`src/rtl/thermostat_ctrl.sv`:
```
// Hysteresis fan controller: IDLE -> RUN_MIN (on-dwell) -> RUN -> COOLDOWN (off-lockout) -> IDLE.
// Latency 1 cycle from the sampling edge to fanOn/fanState; no backpressure, samples gated by sampleValid.
// Optional over-temperature alarm (overTemp) is built only when THERMO_ALARM_EN is defined.
module thermostat_ctrl #(
    parameter int TEMP_W      = 8,
    parameter int HYST        = 2,
    parameter int MIN_ON_CYC  = 4,
    parameter int MIN_OFF_CYC = 3,
    parameter int ALARM_DELTA = 10,
    parameter int ALARM_CNT   = 3
) (
    input  logic              clk,
    input  logic              reset,
    input  logic [TEMP_W-1:0] presetTemp,
    input  logic [TEMP_W-1:0] currentTemp,
    input  logic              sampleValid,
    output logic              fanOn,
    output logic [1:0]        fanState
`ifdef THERMO_ALARM_EN
    ,
    output logic              overTemp
`endif
);

    localparam int DWELL_MAX = (MIN_ON_CYC > MIN_OFF_CYC) ? MIN_ON_CYC : MIN_OFF_CYC;
    localparam int CW        = $clog2(DWELL_MAX) + 1;
    localparam int XW        = TEMP_W + 1;

    localparam logic [CW-1:0] ON_LOAD  = CW'(MIN_ON_CYC - 1);
    localparam logic [CW-1:0] OFF_LOAD = CW'(MIN_OFF_CYC - 1);
    localparam logic [XW-1:0] HYST_X   = XW'(HYST);

    if (TEMP_W < 3 || MIN_ON_CYC < 1 || MIN_OFF_CYC < 1 || ALARM_CNT < 1 || ALARM_DELTA < 0)
    begin : g_bad_params
        $error("thermostat_ctrl: illegal parameter set");
    end

    typedef enum logic [1:0] {
        IDLE     = 2'b00,
        RUN_MIN  = 2'b01,
        RUN      = 2'b10,
        COOLDOWN = 2'b11
    } state_t;

    state_t        state;
    state_t        state_nxt;
    logic [CW-1:0] dwell_cnt;
    logic [CW-1:0] dwell_nxt;

    logic [XW-1:0] cur_x;
    logic [XW-1:0] pre_x;
    logic [XW-1:0] hot_thr;
    logic [XW-1:0] cool_thr;
    logic          hot;
    logic          cool;

    // One extra bit keeps setpoint+HYST from wrapping; the cool bound clamps at zero.
    assign cur_x    = {1'b0, currentTemp};
    assign pre_x    = {1'b0, presetTemp};
    assign hot_thr  = pre_x + HYST_X;
    assign cool_thr = (pre_x >= HYST_X) ? (pre_x - HYST_X) : '0;
    assign hot      = (cur_x > hot_thr);
    assign cool     = (cur_x <= cool_thr);

    always_comb begin
        state_nxt = state;
        dwell_nxt = dwell_cnt;
        case (state)
            IDLE: begin
                if (sampleValid && hot) begin
                    state_nxt = RUN_MIN;
                    dwell_nxt = ON_LOAD;
                end
            end
            RUN_MIN: begin
                if (dwell_cnt == '0) begin
                    state_nxt = RUN;
                end else begin
                    dwell_nxt = dwell_cnt - CW'(1);
                end
            end
            RUN: begin
                if (sampleValid && cool) begin
                    state_nxt = COOLDOWN;
                    dwell_nxt = OFF_LOAD;
                end
            end
            COOLDOWN: begin
                if (dwell_cnt == '0) begin
                    state_nxt = IDLE;
                end else begin
                    dwell_nxt = dwell_cnt - CW'(1);
                end
            end
            default: begin
                state_nxt = IDLE;
                dwell_nxt = '0;
            end
        endcase
    end

    always_ff @(posedge clk) begin
        if (reset) begin
            state     <= IDLE;
            dwell_cnt <= '0;
            fanOn     <= 1'b0;
        end else begin
            state     <= state_nxt;
            dwell_cnt <= dwell_nxt;
            fanOn     <= (state_nxt == RUN_MIN) || (state_nxt == RUN);
        end
    end

    assign fanState = state;

`ifdef THERMO_ALARM_EN
    localparam int            AW        = $clog2(ALARM_CNT + 1);
    localparam logic [AW-1:0] ALARM_MAX = AW'(ALARM_CNT);
    localparam logic [XW-1:0] DELTA_X   = XW'(ALARM_DELTA);

    logic [AW-1:0] alarm_cnt;
    logic [AW-1:0] alarm_nxt;
    logic          over_thr;

    assign over_thr = (cur_x > (pre_x + DELTA_X));

    // Runs beside the FSM and never feeds it; overTemp tracks the saturated count.
    always_comb begin
        alarm_nxt = alarm_cnt;
        if (sampleValid) begin
            if (!over_thr) begin
                alarm_nxt = '0;
            end else if (alarm_cnt != ALARM_MAX) begin
                alarm_nxt = alarm_cnt + AW'(1);
            end
        end
    end

    always_ff @(posedge clk) begin
        if (reset) begin
            alarm_cnt <= '0;
            overTemp  <= 1'b0;
        end else begin
            alarm_cnt <= alarm_nxt;
            overTemp  <= (alarm_nxt == ALARM_MAX);
        end
    end
`endif

endmodule
```
`config.mk`:
```
export PLATFORM = asap7
export DESIGN_NAME = thermostat_ctrl
export DESIGN_NICKNAME = d
export VERILOG_FILES = /design/src/rtl/thermostat_ctrl.sv
export SDC_FILE = /design/constraint.sdc
export NUM_CORES = 1
export LEC_CHECK = 0
export BUFFER_PORTS_ARGS = -buffer_cell BUFx4_ASAP7_75t_R
export CAP_MARGIN = 20
export CORE_MARGIN = 2.5
export CORE_UTILIZATION = 35
export CORNER = BC
export CTS_BUF_LIST = BUFx2_ASAP7_75t_R BUFx4_ASAP7_75t_R BUFx8_ASAP7_75t_R
export DETAILED_ROUTE_END_ITERATION = 7
export GPL_TIMING_DRIVEN = 0
export PLACE_DENSITY = 0.61
export SKIP_LAST_GASP = 1
export SYNTH_ARGS = -nofsm -noshare
export SYNTH_HDL_FRONTEND = slang
export SYNTH_SLANG_ARGS = --single-unit
export TNS_END_PERCENT = 1
```
`constraint.sdc`:
```
# times in ps, capacitances in fF
create_clock -name clk -period 950 [get_ports clk]
set_input_delay 285 -clock clk [delete_from_list [all_inputs] [get_ports clk]]
set_output_delay 285 -clock clk [all_outputs]
set_load 5 [all_outputs]
```
==> Word-level counts from Yosys, hierarchy flattened <==
Index checks and enable logic that the tools add are counted.
{ "word_totals": {"ff_bits": 6, "inputBits": 19, "out_inout_bits": 3, "wordCells": 34} }
{ "classes": {"n_addsub": 3, "order_cmp": 3, "n_eq_ne": 8, "muxes": 10, "reduce_logical": 7} }
{ "ops": {"columns": ["operator", "count"], "rows": [
  ["8-bit by 2-bit adder with 9-bit output, second input constant", 1],
  ["8-bit by 9-bit greater-than comparator with 1-bit output", 1],
  ["8-bit by 9-bit <= comparator with 1-bit output", 1],
  ["3-bit two-way mux", 3],
  ["9-bit two-way mux", 1],
  ["3-bit case mux with 3 select lines", 1],
  ["8-bit by 2-bit subtractor with 9-bit output, second input constant", 1],
  ["8-bit by 2-bit >= comparator with 1-bit output, second input constant", 1],
  ["2-bit two-way mux", 4],
  ["2-bit case mux with 4 select lines", 1],
  ["2-bit == test, second input constant", 3],
  ["2-bit != test, second input constant", 3],
  ["2-bit by 1-bit == test with 1-bit output, second input constant", 2],
  ["3-bit zero test", 1],
  ["3-bit AND reduction", 1],
  ["3-bit by 1-bit subtractor with 3-bit output, second input constant", 1],
  ["1-bit logical AND", 2],
  ["2-bit zero test", 1],
  ["2-bit OR reduction", 1],
  ["1-bit logical OR", 1]
]} }

==> Logic depth before layout (Yosys ltp) <==
Gate-level depths: netlist of run 1.
{ "logic_depth": {"word_depth": 8, "ltp_mapped": 11, "mapped_depth_nobuf": 9} }

==> Least setup slack after synthesis of run 1 <==
OpenSTA, ideal clock, no wires.
{ "synth_timing": {"kind": "in2reg", "start": "input port presetTemp[2]", "end": "register dwell_cnt[1]", "setup_ps": 15.3, "arrival_time_ps": 498.9, "t_required_ps": 934.7, "slack_ps": 435.8, "cell_stages": 11, "n_path_buf": 2, "path_cell_list": "BUFx6f OR4x1 BUFx6f AO21x1 OAI21x1 XNOR2x2 OR4x1 OR4x1 OA21x2 NAND2x2 AO32x2"} }
{ "synth_between": {"elab_chain_len": 6, "word_cells_on_any_way": 11, "classes_between": "add/sub (2); order compare (3); eq/ne (2); mux (1); reduce/logical (3)"} }
{ "synth_lines": {"columns": ["item", "line_no", "text"], "rows": [
  ["start: declaration", "14", "input logic [TEMP_W-1:0] presetTemp,"],
  ["8-bit by 2-bit subtractor with 9-bit output / 8-bit by 2-bit >= comparator with 1-bit output (equally long branches)", "61", "assign cool_thr = (pre_x >= HYST_X) ? (pre_x - HYST_X) : '0;"],
  ["9-bit two-way mux", "61", null],
  ["8-bit by 9-bit <= comparator with 1-bit output", "63", "assign cool = (cur_x <= cool_thr);"],
  ["1-bit logical AND", "83", "if (sampleValid && cool) begin"],
  ["2-bit != test (no source line)", null, null],
  ["3-bit AND reduction (no source line) (*)", null, null],
  ["end signal: assignment", "109", "dwell_cnt <= dwell_nxt;"],
  ["end: declaration", "47", "logic [CW-1:0] dwell_cnt;"]
]} }
Every way passes the cells marked *; elsewhere a longest branch is shown, timed or not.
A chain may end at the register's enable or synchronous reset.

==> Worst setup path in the final report of run 1 <==
{ "layout_timing": {"start": "input port presetTemp[4]", "end": "register dwell_cnt[1]"} }
The elaborated chain is that of the path after synthesis.

==> results.toml, run 1 <==
[yosys]
syn_nets = 150
synth-seq-area-share_pct = 11.7
synth-seq-cells = 6
synthCells = 131
synth_flop_cell = "DFFHQNx1"
avgSynthCellArea_um2 = 0.115
yosysUniqueCellTypes = 40
async_reset_ff_share_pct = 0
ys_warn_count = 1
syn-cell-area_um2 = 15.0

[hold_path]
min_to = "dwell_cnt[2]"
hold_depth = 1
hold_path.class = "reg2reg"
hold_start = "dwell_cnt[2]"

[cts]
numCtsBuffers = 3
cts_setup_buffers = 0
clock_path_buffers = 2
cts_resized = 0
insertion_delay_ps = 26
cts-htree-levels = 1
cts_sinks = 6
root_buffer = "BUFx2"
cts_tree = "built"
postCtsHoldBufs = 0
clk_pin_slew_ps = 9

[critical_path]
r2r_start = "fanState[0]"
rrSetupSlack_ps = 773
cp-start-kind = "input port"
max_stage_delay_ps = 29
endpoint_kind = "flip-flop"
crit_chain = "BUFx4 -> OR4x1 -> BUFx6f -> AO21x1 -> OAI21x1 -> XNOR2x2 -> OR4x1 -> OR4x1 -> OA21x2 -> NAND2x2 -> AO32x2"
cp.arrival_ps = 514
path_common_cell = "OR4x1"
critPathRequiredTime_ps = 967
crit_slowest_cell = "OR4x1"
r2r-end = "dwell_cnt[1]"
cp_max_fo = 9
r2r_cells = 6
critPathKind = "in2reg"

[routing]
num_vias = 1179
drt_iter0_drc = 19
wl_um = 314
wl_per_cell_um = 1.59
ant_nets = 0
avgViaCountPerCell = 5.95
drt-pass1-iter-count = 3
drcViolationCount = 0

[placed_design]
pre_cts_ws_ps = 422
dp_hpwl_um = 276
port_buffers = 18
finalWeightedCongestion = 0.489

[global_routing]
grt_max_degree = 11
grt_pass1_vias = 1241
grt_pass1_wl_um = 528
grt_overflow_total = 0
grt_use_total_pct = 2.93

[finish]
final_net_count = 173
layout_commonest_cell = "BUFx4"
n_antenna_cell = 0
area_delta_synth_final_pct = 22.6
layout_common_cells = "18 x BUFx4, 17 x INVx1, 9 x AO21x1, 9 x OA21x2, 8 x OR3x1"
layout-drive-gt1-share_pct = 44.1

[floorplan]
fp.dieArea_um2 = 133
ioPinCount = 22
core_area_um2 = 40.2
die_x_um = 11.6
fp-row-count = 23
die_h_um = 11.6
start_util_pct = 37.3

[sta]
slew_violations = 0
setup_viol = 0
fmax_mhz = 2010
worstMarginPinSlew_ps = 44.8
max_slew_margin_pct = 86.0
min_period_ps = 497
hold_slack_ps = 37.4
fin_ws_ps = 453
fin_tns_setup_ps = 0
hold_viol_final = 0
fin_worst_skew_ps = 1.04
period_share_pct = 52.3
rsz0062_at_grt = "no"

[flow_run]
drv_cap = 0

[pwr]
p_leak_nw = 11.3
fin_total_pwr_w = 0.0000522
peakVddDrop_v = 0.000390
p_per_area_nw_per_um2 = 2830

[run_status]
status = "finished clean"
flip-flops by register name, indices dropped and copies added, names as in the netlist:
register and count:
fanOn 1, fanState 2, dwell_cnt 3
cell usage after synthesis (all sizes together) (2+ instances only):
| master | instances | area, µm² |
|---|---|---|
| NAND2 | 8 | 0.758 |
| AO21 | 11 | 0.991 |
| OR3 | 8 | 0.700 |
| NAND3 | 2 | 0.452 |
| OR4 | 4 | 0.408 |
| OR2 | 3 | 0.292 |
| OA211 | 2 | 0.233 |
| AO32 | 3 | 0.365 |
| AND4 | 2 | 0.219 |
| DFFHQN | 6 | 1.75 |
| AO22 | 2 | 0.262 |
| OA21 | 9 | 0.919 |
| OAI22 | 5 | 0.729 |
| AND2 | 5 | 0.437 |
| NOR2 | 8 | 0.758 |
| OAI21 | 3 | 0.350 |
| MAJ | 4 | 0.525 |
| INV | 18 | 0.802 |
| XNOR2 | 4 | 0.642 |
| BUF | 5 | 0.787 |
| NOR3 | 2 | 0.321 |
| AOI21 | 6 | 0.700 |
| AND3 | 4 | 0.365 |
how the worst max path moves through the flow:
stage | from | end | slack [ps]
4_1_cts | presetTemp[4] | dwell_cnt[1] | 454
3_3_place_gp | presetTemp[4] | dwell_cnt[1] | 423
3_5_place_dp | presetTemp[4] | dwell_cnt[1] | 422
5_1_grt | presetTemp[4] | dwell_cnt[1] | 449
2_1_floorplan | presetTemp[2] | dwell_cnt[1] | 436
6_report | presetTemp[4] | dwell_cnt[1] | 453
layer usage:
metal / up-vias / wire length, µm / GRT usage [%]
M1: 513 / - / -
M2: 603 / 112 / 5.49
M3: 45 / 151 / 5.84
M4: 18 / 23 / 1.03
M5: 0 / 25 / 1.96
M6: 0 / 0 / 0
M7: - / 0 / 0
where the power goes:
| group | switching [W] | internal [W] | leakage [nW] |
|---|---|---|---|
| Sequential | 0.00000182 | 0.0000126 | 0.976 |
| Combinational | 0.0000146 | 0.0000155 | 10.1 |
| Clock | 0.00000342 | 0.00000419 | 0.130 |
| Total | 0.0000198 | 0.0000324 | 11.3 |
metrics by stage:
step | cells | cell area [µm²] | util [%]
3_5_place_dp | 195 | 18.2 | 45.2
3_3_place_gp | 195 | 18.2 | 45.2
6_report | 198 | 18.4 | 45.8
2_1_floorplan | 131 | 15.0 | -
5_1_grt | 198 | 18.4 | 45.8
4_1_cts | 198 | 18.4 | 45.8
cells by family after synthesis:
logic type,share of synthesized area [%]
buffers and inverters,10.6
XOR/XNOR,5.34
adder cells (fa/ha/maj),3.50
AND/OR/NAND/NOR,31.4
flip-flops,11.7
AO/OA/AOI/OAI,37.6
layout make-up:
class / instances / area (µm²)
fill: 220 / 21.8
multi-input combinational: 102 / 11.7
timing repair buffer: 18 / 1.84
sequential: 6 / 1.75
tap: 46 / 1.34
inverter: 18 / 0.802
buffer: 5 / 0.787
clock buffer: 3 / 0.219
worst max-delay path, delay by kind of cell:
family                 cells  cell delay [ps]
AND/OR/NAND/NOR            4               94
buffers and inverters      2               37
XOR/XNOR                   1               26
AO/OA/AOI/OAI              4               66
No activity file was read; power rests on OpenSTA's default activity.
==> run 2: changes to the inputs <==
--- a/config.mk
+++ b/config.mk
@@ -13,7 +13,7 @@
 export CTS_BUF_LIST = BUFx2_ASAP7_75t_R BUFx4_ASAP7_75t_R BUFx8_ASAP7_75t_R
 export DETAILED_ROUTE_END_ITERATION = 7
 export GPL_TIMING_DRIVEN = 0
-export PLACE_DENSITY = 0.61
+export PLACE_DENSITY = 0.63
 export SKIP_LAST_GASP = 1
 export SYNTH_ARGS = -nofsm -noshare
 export SYNTH_HDL_FRONTEND = slang
==> constraint.sdc (replaced) <==
# times in ps, capacitances in fF
create_clock -name clk -period 430 [get_ports clk]
set_input_delay 129 -clock clk [delete_from_list [all_inputs] [get_ports clk]]
set_output_delay 129 -clock clk [all_outputs]
set_load 5 [all_outputs]
==> run 2 against run 1 <==
  * Core utilization did not move
  * Worst hold slack improved by 0.20 ps
  * Sequential power rose by 120%
  * Routed wire length fell by 1.9%
  * Design area did not move
  * Combinational power rose by 120%
  * Total power rose by 120%
  * Highest routed layer unchanged
==> results.toml, run 2 (synthesis gave the netlist of run 1 again) <==
[finish]
largest-register = "dwell_cnt"
layout-drive-gt1-share_pct = 44.1
layout_commonest_cell = "BUFx4"
final_net_count = 173
n_antenna_cell = 0
area_delta_synth_final_pct = 22.6
fin_cells = 198
layout_common_cells = "18 x BUFx4, 17 x INVx1, 9 x AO21x1, 9 x OA21x2, 8 x OR3x1"
largest_reg_flops = 3

[sta]
worstMarginPinSlew_ps = 42.2
min_period_ps = 339
setup_viol = 0
fmax_mhz = 2950
period_share_pct = 78.9
fin_tns_setup_ps = 0
hold_viol_final = 0
rsz0062_at_grt = "no"
fin_worst_skew_ps = 1.18
max_slew_margin_pct = 86.8
slew_violations = 0

[critical_path]
critPathRequiredTime_ps = 448
r2r_cells = 6
r2r-end = "dwell_cnt[1]"
critPathKind = "in2reg"
cp.arrival_ps = 357
cp_max_fo = 9
rrSetupSlack_ps = 255
endpoint_kind = "flip-flop"
cp-start-kind = "input port"
r2r_start = "fanState[0]"

[pwr]
power.internal_w = 0.0000715
p_sw_w = 0.0000438
pwr-share-comb_pct = 57.7
seqPwrFrac_pct = 27.8
sw_frac_of_total_pct = 38.0
p_per_area_nw_per_um2 = 6260
p_leak_nw = 11.3
clkPwrFrac_pct = 14.6
peakVddDrop_v = 0.00135

[floorplan]
ioPinCount = 22
fp.dieArea_um2 = 133
die_x_um = 11.6
start_util_pct = 37.3
die_h_um = 11.6
fp-row-count = 23
core_area_um2 = 40.2

[routing]
drt_iter0_drc = 19
avgViaCountPerCell = 6.09
drcViolationCount = 0
num_vias = 1206
wl_per_cell_um = 1.56
drt-pass1-iter-count = 3
ant_nets = 0
wl_um = 308

[cts]
insertion_delay_ps = 26
cts_sinks = 6
cts_resized = 0
cts_tree = "built"
root_buffer = "BUFx2"
clk_pin_slew_ps = 9
clock_path_buffers = 2
numCtsBuffers = 3
cts-htree-levels = 1
postCtsHoldBufs = 0
cts_setup_buffers = 0

[hold_path]
hold_start = "dwell_cnt[2]"
hold_path.class = "reg2reg"
min_to = "dwell_cnt[2]"
hold_depth = 1

[global_routing]
grt_use_total_pct = 2.80
grt_max_degree = 11
grt_overflow_total = 0
grt_pass1_wl_um = 501
grt_pass1_vias = 1146

[placed_design]
placed_cells = 195
dp_hpwl_um = 272
port_buffers = 18
finalWeightedCongestion = 0.498

[flow_run]
drv_cap = 0

[run_status]
status = "finished clean"
==> run 2: cell counts in the layout (fill, tap and decap cells not counted) <==
Identical to the previous run, type by type.
==> run 2: area by class of cell <==
class,count,area [µm²]
repair buffers,18,1.84
clock buffers,3,0.219
well taps,46,1.34
fillers,215,21.8
inverters,18,0.802
multi-input cells,102,11.7
plain buffers,5,0.787
flip-flops and latches,6,1.75
==> run 2: critical path, stage by stage <==
cell and delay, ps:
BUFx4 19, OR4x1 28, BUFx6f 18, AO21x1 19, OAI21x1 9, XNOR2x2 26
OR4x1 30, OR4x1 24, OA21x2 16, NAND2x2 13, AO32x2 22
==> run 2: metrics by stage <==
| step | setup slack [ps] | area, µm² | util (%) | power, W | hold slack [ps] |
|---|---|---|---|---|---|
| 2_1_floorplan | 71.8 | 15.0 | - | 0.0000840 | 34.4 |
| 3_3_place_gp | 58.7 | 18.2 | 45.2 | 0.0000986 | 36.6 |
| 3_5_place_dp | 58.2 | 18.2 | 45.2 | 0.0000993 | 37.0 |
| 4_1_cts | 91.1 | 18.4 | 45.8 | 0.000116 | 37.4 |
| 5_1_grt | 85.0 | 18.4 | 45.8 | 0.000119 | 38.1 |
| 6_report | 90.9 | 18.4 | 45.8 | 0.000115 | 37.6 |
==> run 2: power by group through the flow <==
stage,clock (W),sequential [W],combinational [W]
3_3_place_gp,0,0.0000323,0.0000662
4_1_cts,0.0000170,0.0000319,0.0000669
5_1_grt,0.0000178,0.0000322,0.0000693
3_5_place_dp,0,0.0000325,0.0000668
2_1_floorplan,0,0.0000320,0.0000520
6_report,0.0000168,0.0000320,0.0000665
==> run 2: worst max-delay path by stage <==
stage          slack [ps]          start           end  cells after the start
6_report               91  presetTemp[4]  dwell_cnt[1]                     11
3_5_place_dp           58  presetTemp[4]  dwell_cnt[1]                     11
2_1_floorplan          72  presetTemp[2]  dwell_cnt[1]                     11
4_1_cts                91  presetTemp[4]  dwell_cnt[1]                     11
5_1_grt                85  presetTemp[4]  dwell_cnt[1]                     11
3_3_place_gp           59  presetTemp[4]  dwell_cnt[1]                     11
==> run 2: per-layer routing <==
metal / GRT usage (%) / vias to the layer above / routed length [µm]
M1: - / 513 / -
M2: 5.70 / 632 / 117
M3: 4.85 / 49 / 134
M4: 1.21 / 12 / 25
M5: 2.05 / 0 / 31
M6: 0 / 0 / 0
M7: 0 / - / 0
==> run 3: changes to the inputs <==
--- a/config.mk
+++ b/config.mk
@@ -5,6 +5,7 @@
 export SDC_FILE = /design/constraint.sdc
 export NUM_CORES = 1
 export LEC_CHECK = 0
+export ABC_AREA = 1
 export BUFFER_PORTS_ARGS = -buffer_cell BUFx4_ASAP7_75t_R
 export CAP_MARGIN = 20
 export CORE_MARGIN = 2.5
@@ -13,7 +14,7 @@
 export CTS_BUF_LIST = BUFx2_ASAP7_75t_R BUFx4_ASAP7_75t_R BUFx8_ASAP7_75t_R
 export DETAILED_ROUTE_END_ITERATION = 7
 export GPL_TIMING_DRIVEN = 0
-export PLACE_DENSITY = 0.63
+export PLACE_DENSITY = 0.61
 export SKIP_LAST_GASP = 1
 export SYNTH_ARGS = -nofsm -noshare
 export SYNTH_HDL_FRONTEND = slang
==> constraint.sdc (replaced) <==
# times in ps, capacitances in fF
create_clock -name clk -period 315 [get_ports clk]
set_input_delay 94.5 -clock clk [delete_from_list [all_inputs] [get_ports clk]]
set_output_delay 94.5 -clock clk [all_outputs]
set_load 5 [all_outputs]
==> run 3 against run 2 <==
  * Core utilization grew 0.76 points
  * Worst hold slack gained 1.6 ps
  * Worst setup slack lost 78 ps
  * Non-clock buffer count grew 1
  * Register-to-register slack lost 150 ps
  * Sequential share of layout area shrank 1.0 points
  * Synthesized area grew 13%
  * Routed wire length grew 2.3%
  * Critical path depth grew 2
  * Clock power grew 36%
  * Total power grew 38%
  * Critical endpoint is now dwell_cnt[0]
  * Sequential power grew 23%
==> results.toml, run 3 <==
[routing]
wl_per_cell_um = 1.37
num_vias = 1227
wl_m2_um = 120
drcViolationCount = 0
drt-pass1-iter-count = 3
dr_wl_m4_um = 19
wl_um = 315
drt_iter0_drc = 4
avgViaCountPerCell = 5.33
wl_m3_um = 149
ant_nets = 0

[placed_design]
place_area_um2 = 20.1
pre_cts_ws_ps = -24.9
finalWeightedCongestion = 0.495
dp_hpwl_um = 282
port_buffers = 18

[finish]
final_net_count = 203
layout-drive-gt1-share_pct = 31.3
largest_reg_flops = 3
area_delta_synth_final_pct = 22.3
seq_area_um2 = 1.75
fillCellCount = 255
stdcell_area_um2 = 20.7
largest-register = "dwell_cnt"
postLayoutCoreUtil_pct = 46.5
layout_common_cells = "29 x NAND2x1, 23 x INVx1, 21 x NOR2x1"
layout_commonest_cell = "NAND2x1"
multiInputGateArea_um2 = 13.9
n_antenna_cell = 0

[yosys]
ys_top_cells_by_count = "29 x NAND2x1, 23 x INVx1, 21 x NOR2x1"
syn-cell-area_um2 = 16.9
synth_top_area_share_pct = 15.0
synthCells = 158
async_reset_ff_share_pct = 0
synth_top_area_cell = "NAND2x1"
synth-seq-cells = 6
yosysUniqueCellTypes = 24
synth_flop_cell = "DFFHQNx1"
synth_most_common_cell = "NAND2x1"
synth-seq-area-share_pct = 10.4
ys_warn_count = 1
avgSynthCellArea_um2 = 0.107
syn_nets = 177
synth_area_leaders = "NAND2x1 15%, XOR2x2 12%, OAI21x1 12%"

[critical_path]
cp.arrival_ps = 318
cp_max_fo = 6
critPathRequiredTime_ps = 331
critPathKind = "in2reg"
cp-start-kind = "input port"
endpoint_kind = "flip-flop"

[sta]
period_share_pct = 96.0
rsz0062_at_grt = "no"
fmax_mhz = 3310
fin_tns_setup_ps = 0
min_period_ps = 302
fin_ws_ps = 12.6
worstMarginPinSlew_ps = 49.2
hold_viol_final = 0
setup_viol = 0
hold_slack_ps = 39.3
max_slew_margin_pct = 84.6
fin_worst_skew_ps = 0.976
slew_violations = 0

[pwr]
pwr-share-comb_pct = 60.8
sw_frac_of_total_pct = 42.0
clkPwrFrac_pct = 14.4
p_leak_nw = 13.1
p_per_area_nw_per_um2 = 7680
peakVddDrop_v = 0.00103
power.internal_w = 0.0000920
seqPwrFrac_pct = 24.8
p_sw_w = 0.0000668

[global_routing]
grt_overflow_total = 0
grt_pass1_wl_um = 522
grt_max_degree = 11
grt_pass1_vias = 1213
grt_use_total_pct = 2.81

[cts]
clk_pin_slew_ps = 9
numCtsBuffers = 3
insertion_delay_ps = 26
cts_sinks = 6
cts_tree = "built"
root_buffer = "BUFx2"
cts-htree-levels = 1
clock_path_buffers = 2
postCtsHoldBufs = 0
cts_resized = 0

[floorplan]
start_util_pct = 38.0
die_h_um = 11.9
core_area_um2 = 44.4
die_x_um = 11.9
ioPinCount = 22
fp-row-count = 24
fp.dieArea_um2 = 143

[run_status]
status = "finished clean"

[hold_path]
hold_path.class = "reg2reg"

[flow_run]
drv_cap = 0
[run 3: changes by cell type in the layout (fill, tap and decap cells not counted), sizes merged, moves of 5 or more]
cell,before,now
INV,18,23
NOR2,8,24
OAI21,3,17
AOI21,6,12
XOR2,1,13
OR3,8,0
OA21,9,2
AO21,11,6
NAND2,8,30
[run 3: per-stage QoR]
stage,instances,total power (W)
2_1_floorplan,158,0.000117
3_3_place_gp,224,0.000136
3_5_place_dp,224,0.000137
4_1_cts,227,0.000159
5_1_grt,230,0.000166
6_report,230,0.000159
[run 3: worst paths after layout]
| kind | startpoint | depth (start not counted) | endpoint | slack, ps |
|---|---|---|---|---|
| worst max-delay path | presetTemp[7] | 13 | dwell_cnt[0] | 13 |
| worst min-delay path | dwell_cnt[1] | 1 | dwell_cnt[1] | 39 |
| worst max register to register | dwell_cnt[0] | 9 | dwell_cnt[0] | 107 |
| worst min register to register | dwell_cnt[1] | 1 | dwell_cnt[1] | 39 |
[run 3: metal layers]
metal	GRT usage [%]	up-vias	share of wire [%]
M1	-	550	-
M2	5.91	621	38
M3	5.35	39	47
M4	0.801	17	6.0
M5	1.64	0	7.9
M6	0	0	0
M7	0	-	0
[run 3: cell families (layout without fill, tap and decap cells)]
group	Yosys count	in the layout	synth area share [%]
buffers and inverters	26	50	7.59
AND/OR/NAND/NOR	72	72	42.0
AO/OA/AOI/OAI	40	40	26.7
XOR/XNOR	14	14	13.3
flip-flops	6	6	10.4
[run 3: layout make-up]
class	instances	share of cell area (%)
clock buffer	3	1.06
multi-input combinational	126	67.1
inverter	23	4.87
tap	48	6.77
sequential	6	8.46
timing repair buffer	21	10.4
buffer	3	1.34
[run 3: power groups by stage]
stage	sequential, W	combinational [W]	clock, W
after floorplan	0.0000397	0.0000769	0
final	0.0000393	0.0000966	0.0000229
after detailed placement	0.0000401	0.0000965	0
after global routing	0.0000395	0.000102	0.0000252
after global placement	0.0000400	0.0000956	0
after CTS	0.0000393	0.0000968	0.0000234
[run 3: what timing repair did]
| item | in CTS | in global routing |
|---|---|---|
| endpoints found under the hold margin | 0 | 0 |
| setup buffers | 0 | 3 |
| setup endpoints to repair | 0 | 3 |
[run 3: worst max-delay path, cell delays in order]
cell and delay (ps):
BUFx4 17, INVx1 18, NAND2x1 28, NOR2x2 24, NOR2x1 16, XOR2x2 23, NAND2x1 10, NOR2x1 12
NAND3x1 12, OAI21x1 11, AOI21x1 26, NAND2x1 12, AOI21x1 10
